[src/rtl/color_gen.sv]
// LFSR-driven red/green/blue sequence generator; first color valid one cycle after start.
// Valid/ready output: color, last and the LFSR hold while ready is low; back-to-back beats allowed.
module color_gen #(
    parameter int         LEN_W    = 8,
    parameter logic [7:0] SEED_DEF = 8'hA5
) (
    input  logic             clk,
    input  logic             rst_n,
    input  logic             start,
    input  logic [LEN_W-1:0] len,
    input  logic             seed_load,
    input  logic [7:0]       seed,
    output logic [1:0]       color,
    output logic             valid,
    input  logic             ready,
    output logic             last,
    output logic             busy,
    output logic             done
);

    typedef enum logic {IDLE, RUN} state_t;

    state_t           state_q, state_d;
    logic [7:0]       lfsr_q, lfsr_d;
    logic [1:0]       color_q, color_d;
    logic [LEN_W-1:0] cnt_q, cnt_d;
    logic             done_q, done_d;

    logic [7:0]       seed_eff;
    logic [7:0]       lfsr_base;

    function automatic logic [7:0] lfsr_adv(input logic [7:0] l);
        return {l[6:0], l[7] ^ l[5] ^ l[4] ^ l[3]};
    endfunction

    function automatic logic [1:0] first_color(input logic [7:0] l);
        return (l[1:0] == 2'd3) ? 2'd0 : l[1:0];
    endfunction

    // (prev + 1 + bit) mod 3; the step is always 1 or 2 so neighbours never match
    function automatic logic [1:0] next_color(input logic [1:0] prev, input logic b);
        logic [2:0] s;
        s = {1'b0, prev} + 3'd1 + {2'b00, b};
        return (s >= 3'd3) ? 2'(s - 3'd3) : s[1:0];
    endfunction

    // A zero seed would lock the LFSR, so it is replaced by the default
    assign seed_eff  = (seed == 8'h00) ? SEED_DEF : seed;
    assign lfsr_base = seed_load ? seed_eff : lfsr_q;

    always_comb begin
        state_d = state_q;
        lfsr_d  = lfsr_q;
        color_d = color_q;
        cnt_d   = cnt_q;
        done_d  = 1'b0;
        case (state_q)
            IDLE: begin
                if (seed_load) begin
                    lfsr_d = seed_eff;
                end
                if (start) begin
                    if (len == '0) begin
                        done_d = 1'b1;
                    end else begin
                        color_d = first_color(lfsr_base);
                        lfsr_d  = lfsr_adv(lfsr_base);
                        cnt_d   = len;
                        state_d = RUN;
                    end
                end
            end
            RUN: begin
                if (ready) begin
                    if (cnt_q == LEN_W'(1)) begin
                        state_d = IDLE;
                        cnt_d   = '0;
                        done_d  = 1'b1;
                    end else begin
                        cnt_d   = cnt_q - LEN_W'(1);
                        color_d = next_color(color_q, lfsr_q[0]);
                        lfsr_d  = lfsr_adv(lfsr_q);
                    end
                end
            end
            default: state_d = IDLE;
        endcase
    end

    always_ff @(posedge clk or negedge rst_n) begin
        if (!rst_n) begin
            state_q <= IDLE;
            lfsr_q  <= SEED_DEF;
            color_q <= 2'd0;
            cnt_q   <= '0;
            done_q  <= 1'b0;
        end else begin
            state_q <= state_d;
            lfsr_q  <= lfsr_d;
            color_q <= color_d;
            cnt_q   <= cnt_d;
            done_q  <= done_d;
        end
    end

    assign valid = (state_q == RUN);
    assign busy  = (state_q == RUN);
    assign last  = valid & (cnt_q == LEN_W'(1));
    assign color = color_q;
    assign done  = done_q;

endmodule

[config.mk]
export PLATFORM = ihp-sg13g2
export DESIGN_NAME = color_gen
export DESIGN_NICKNAME = d
export VERILOG_FILES = /design/src/rtl/color_gen.sv
export SDC_FILE = /design/constraint.sdc
export NUM_CORES = 1
export LEC_CHECK = 0
export BUFFER_PORTS_ARGS = -buffer_cell sg13g2_buf_2
export CAP_MARGIN = 20
export CORE_MARGIN = 30
export CORE_UTILIZATION = 35
export CTS_CLUSTER_DIAMETER = 150
export DETAILED_ROUTE_END_ITERATION = 16
export HOLD_SLACK_MARGIN = 0.03
export PLACE_DENSITY_LB_ADDON = 0.05
export SYNTH_ARGS = -nofsm -noshare
export SYNTH_HDL_FRONTEND = slang
export SYNTH_SLANG_ARGS = --single-unit
[constraint.sdc]
create_clock -name clk -period 1.28 [get_ports clk]
set_clock_uncertainty 0.2 [all_clocks]
set_input_delay 0.192 -clock clk [delete_from_list [all_inputs] [get_ports clk]]
set_output_delay 0.192 -clock clk [all_outputs]
set_load 0.005 [all_outputs]
**After elaboration in Yosys (flattened, before gate mapping)**

Index checks and enable logic that the tools add are counted.

- Bits in registers: 20
- Input port bits: 21
- Output and inout port bits: 6

- $add $sub $neg: 4
- Order comparisons: 1
- Eq/ne operators: 6
- Muxes and demuxes: 29
- Bitwise operators: 8
- Reductions and logical operators: 5

Operators by type and width:

| kind | number |
|---|---|
| 8-bit 2-to-1 mux | 10 |
| 8-bit case mux with 2 select lines | 2 |
| 8-bit logical NOT | 2 |
| 2-bit 2-to-1 mux | 6 |
| 8-bit by 1-bit == test with 1-bit output, second input constant | 1 |
| 1-bit 2-to-1 mux | 8 |
| 2-bit != test, second input constant | 4 |
| 8-bit by 1-bit subtractor with 8-bit output, second input constant | 1 |
| 1-bit bitwise XOR | 6 |
| 1-bit case mux with 2 select lines | 2 |
| 2-bit case mux with 2 select lines | 1 |
| 4-bit AND reduction | 1 |
| 2-bit by 1-bit adder with 3-bit output, second input constant | 1 |
| 3-bit by 1-bit adder with 3-bit output | 1 |
| 3-bit by 2-bit >= comparator with 1-bit output, second input constant | 1 |
| 3-bit AND reduction | 1 |
| 2-bit == test, second input constant | 1 |
| 2-bit AND reduction | 1 |
| 2-bit subtractor, second input constant | 1 |
| 1-bit AND | 1 |
| 1-bit inverter | 1 |

**Depth between registers and ports, before layout**

- Depth in word-level cells: 9
- Gate-level depth with buffers: 7
- Depth with buffers taken out: 5

**Worst setup path before layout**

No wires, ideal clock.

- Kind: reg-to-reg
- Start: register cnt_q[2]
- End: register lfsr_q[2]
- Library setup time: 0.119 ns
- Data arrival time: 0.938 ns
- Data required time: 0.961 ns
- Path slack: 0.023 ns
- Stages on the path, launching flop included: 7
- Buffers on the path: 1
- Clock period less this slack: 1.257 ns
- Path through: dfrbpq_1 -> nor4_2 -> and4_1 -> buf_8 -> nor2_2 -> mux2_1 -> a21o_1

- Longest elaborated chain between the ends: 3

Ends and longest elaborated chain:

| what | line | text |
|---|---|---|
| start, declared | 26 | `logic [LEN_W-1:0] cnt_q, cnt_d;` |
| start signal, assigned | 101 | `cnt_q <= cnt_d;` |
| 8-bit by 1-bit == test with 1-bit output | 75 | `if (cnt_q == LEN_W'(1)) begin` |
| 2-bit != test (no source line) | -- |  |
| 2-bit AND reduction (no source line) | -- |  |
| end signal, assigned | 99 | `lfsr_q <= lfsr_d;` |
| end, declared | 24 | `logic [7:0] lfsr_q, lfsr_d;` |

No other way between the ends.
A chain may end at the register's enable or synchronous reset.

**Final worst setup path**

- Start: register cnt_q[4]
- End: output port last

- Longest elaborated chain between the ends: 2

Ends and longest elaborated chain:

| what | line | text |
|---|---|---|
| 8-bit by 1-bit == test with 1-bit output | 108 | `assign last = valid & (cnt_q == LEN_W'(1));` |
| 1-bit AND | 108 |  |
| end, declared | 16 | `output logic last,` |

No other way between the ends.

==> results.toml <==
[sta]
timing.max_slew.rel_slack_pct = 90.9
min_period_over_period_pct = 105
setup_viol_count_final = 9
timing.final.hold_violations = 0
setup_total_negative_slack_ns = -0.149
layout_setup_ws_ns = -0.0631
timing.fmax_mhz = 745
period_minus_slack_ns = 1.34
grt_setup_unrepaired = "true"
fanout_violations = 0
tightest_slew_ns = 0.229
slew_viol_final = 0
holdWs_ns = 0.0335

[logic_synthesis]
synthesis.instances = 179
synth_simple_gate_area_share_pct = 19.8
synthesis_warnings = 1
cell_area_synth_um2 = 2740
post_synth_mux_area_share_pct = 11.5
synth_xor_area_share_pct = 6.35
synthesis.nets = 200
post_synthesis_compound_gate_area_fraction_pct = 18.6
ys_types = 28
synth_seq_cells = 20
synth_area_per_cell_um2 = 15.3
yosys_most_used_dff = "sg13g2_dfrbpq_1"
synth_sequential_area_ratio_pct = 35.7
synth_comb_area_leader = "simple AND/OR/NAND/NOR gates"

[pwr]
vdd.ir_drop.worst_mv = 5.71
p_leak_uw = 0.279
power-per-cell-area_nw_per_um2 = 798

[floorplanning]
pin_count = 27
core-area_um2 = 7640
core.rowCount = 23
floorplan.die.width_um = 149
design.die.area_um2 = 22100
number_of_tap_instances = 0
die-height_um = 149
initial_utilization_pct = 35.9

[worst_setup_path]
critical_path.endpoint_type = "output pin"
endpoint_arrival_time_on_the_critical_path_ns = 0.95
crit_path_start_kind = "flop"
timing.critical_path.required_ns = 0.89
worstSetupPathType = "flop to output pin"
setup.reg_to_reg.worst_slack_ns = -0.02
crit_path_max_fo = 2

[grt]
grt_use_total_pct = 3.97
grt_start_max_net_pins = 9
grt_antenna_before_repair = 0
first_pass_grt_wire_length_um = 9800
first_global_vias = 1560
globalRouteOverflowTotal = 0

[finish]
finalNetCount = 277
finalNonFillerCells = 254
layout.cells.most_common = "sg13g2_buf_1"
layout_common_cells = "sg13g2_buf_1 (39), sg13g2_buf_2 (36), sg13g2_o21ai_1 (21), sg13g2_dfrbpq_1 (19), sg13g2_a21oi_1 (18)"
antenna_cells = 0
area_delta_synth_final_pct = 25.3
stdcell_area_um2 = 3430
nFillCells = 490
post_route_cells_drive_above_1_share_pct = 24.4

[clock_network]
worst_setup_hold_path_clk_slew_ns = 0.04
numCtsBuffers = 5
worstSkewPairLatency_ns = 0.19
cts.path.max_buffers = 2
h-tree-depth = 2
clk_root_buffer_cell = "sg13g2_buf_4"
cts.sink_count = 20
tritoncts = "done"

[routing]
firstDrtPassIters = 4
wl_um = 6400
routed_via_density = 5.71
drt-initial-drc-count = 72
routed-via-count = 1450
detail_route.wl_per_cell_um = 25.2
drtAntennaViolNets = 0
route.detailed.drc = 0

[placement]
placed_cells_incl_taps = 243
globalplace.congestion = 0.525
dp.final_hpwl_um = 5240
detailed_place.area_um2 = 3240
placement.io_buffers = 26

[outcome]
failed_checks = "negative setup slack"
status = "finished with violations"

[worst_hold_path]
hold_path_class = "primary input to flop"

[flow_run]
drv.max_cap_violation_count = 0
## final timing paths
path | to | start | cells after the start
setup / recovery | last | cnt_q[4]$_DFFE_PN0P_ | 5
hold / removal | done$_DFF_PN0_ | ready | 3
setup reg to reg | lfsr_q[6]$_DFFE_PN0P_ | cnt_q[4]$_DFFE_PN0P_ | 6
hold reg to reg | cnt_q[7]$_DFFE_PN0P_ | cnt_q[7]$_DFFE_PN0P_ | 2
max in group asynchronous | lfsr_q[6]$_DFFE_PN0P_ | rst_n | 3
min in group asynchronous | cnt_q[1]$_DFFE_PN0P_ | rst_n | 2
## per-stage QoR
| stage | worst slack [ns] | power [uW] | util, % |
|---|---|---|---|
| floorplan | 0.0230 | 2110 | - |
| global placement | -0.0293 | 2410 | 42.5 |
| detailed placement | -0.0570 | 2420 | 42.5 |
| CTS | -0.0889 | 2730 | 44.1 |
| global route | -0.150 | 2930 | 45.0 |
| finish | -0.0631 | 2740 | 45.0 |
## sequential cells by signal, summed over array words and instances (netlist names)
signal / cells
lfsr_q: 8
color: 2
done: 1
busy: 1
cnt_q: 8
## critical path, stage by stage (launching register included)
cell             delay, ns
sg13g2_dfrbpq_1       0.18
sg13g2_nor4_2         0.18
sg13g2_nand4_1        0.15
sg13g2_buf_2          0.12
sg13g2_nor2_2         0.05
sg13g2_buf_2          0.08
## area by class of cell
cell class                 instances  area [um2]  share of cell area (%)
timing repair buffer              81         749                    21.8
sequential                        20         982                    28.6
clock buffer                       5        72.6                    2.11
inverter                           8        43.5                    1.27
multi-input combinational        140        1590                    46.2
## power breakdown
part,switching [uW],internal [uW]
logic,513,552
clock network,140,144
registers,159,1230
total,813,1930
## repair_timing
| item | in CTS | in global routing |
|---|---|---|
| pin swaps | 6 | 6 |
| setup buffers | 2 | 3 |
| setup endpoints to repair | 2 | 14 |
| hold endpoints to repair | 5 | 0 |
| gates resized for setup | 3 | 12 |
| hold buffers | 2 | 0 |
## cell families after synthesis
family | Yosys count
AND/OR/NAND/NOR | 59
AO/OA/AOI/OAI | 52
flip-flops | 20
buffers and inverters | 19
multiplexers | 17
XOR/XNOR | 12
## cell usage after synthesis, drive strengths merged (3+ instances only)
cell type	instances	area [um2]
a21o	4	50.8
a21oi	20	181
a221oi	3	43.5
a22oi	4	43.4
buf	11	178
dfrbpq	20	980
inv	8	43.5
mux2	17	314
nand2	14	102
nand2b	3	27.2
nand3	6	54.4
nor2	14	105
nor2b	5	45.4
nor3	7	63.5
nor4	5	87.1
o21ai	21	191
xnor2	8	116
xor2	4	58.1
## routing by layer
metal / up-vias / global-route usage (%) / routed length (um)
Metal3: 16 / 6.40 / 2740
Metal4: 0 / 0.144 / 128
Metal5: - / 0 / 0
Metal1: 805 / - / -
Metal2: 629 / 9.69 / 3530
Note: power is estimated with default switching activity, not from simulation.
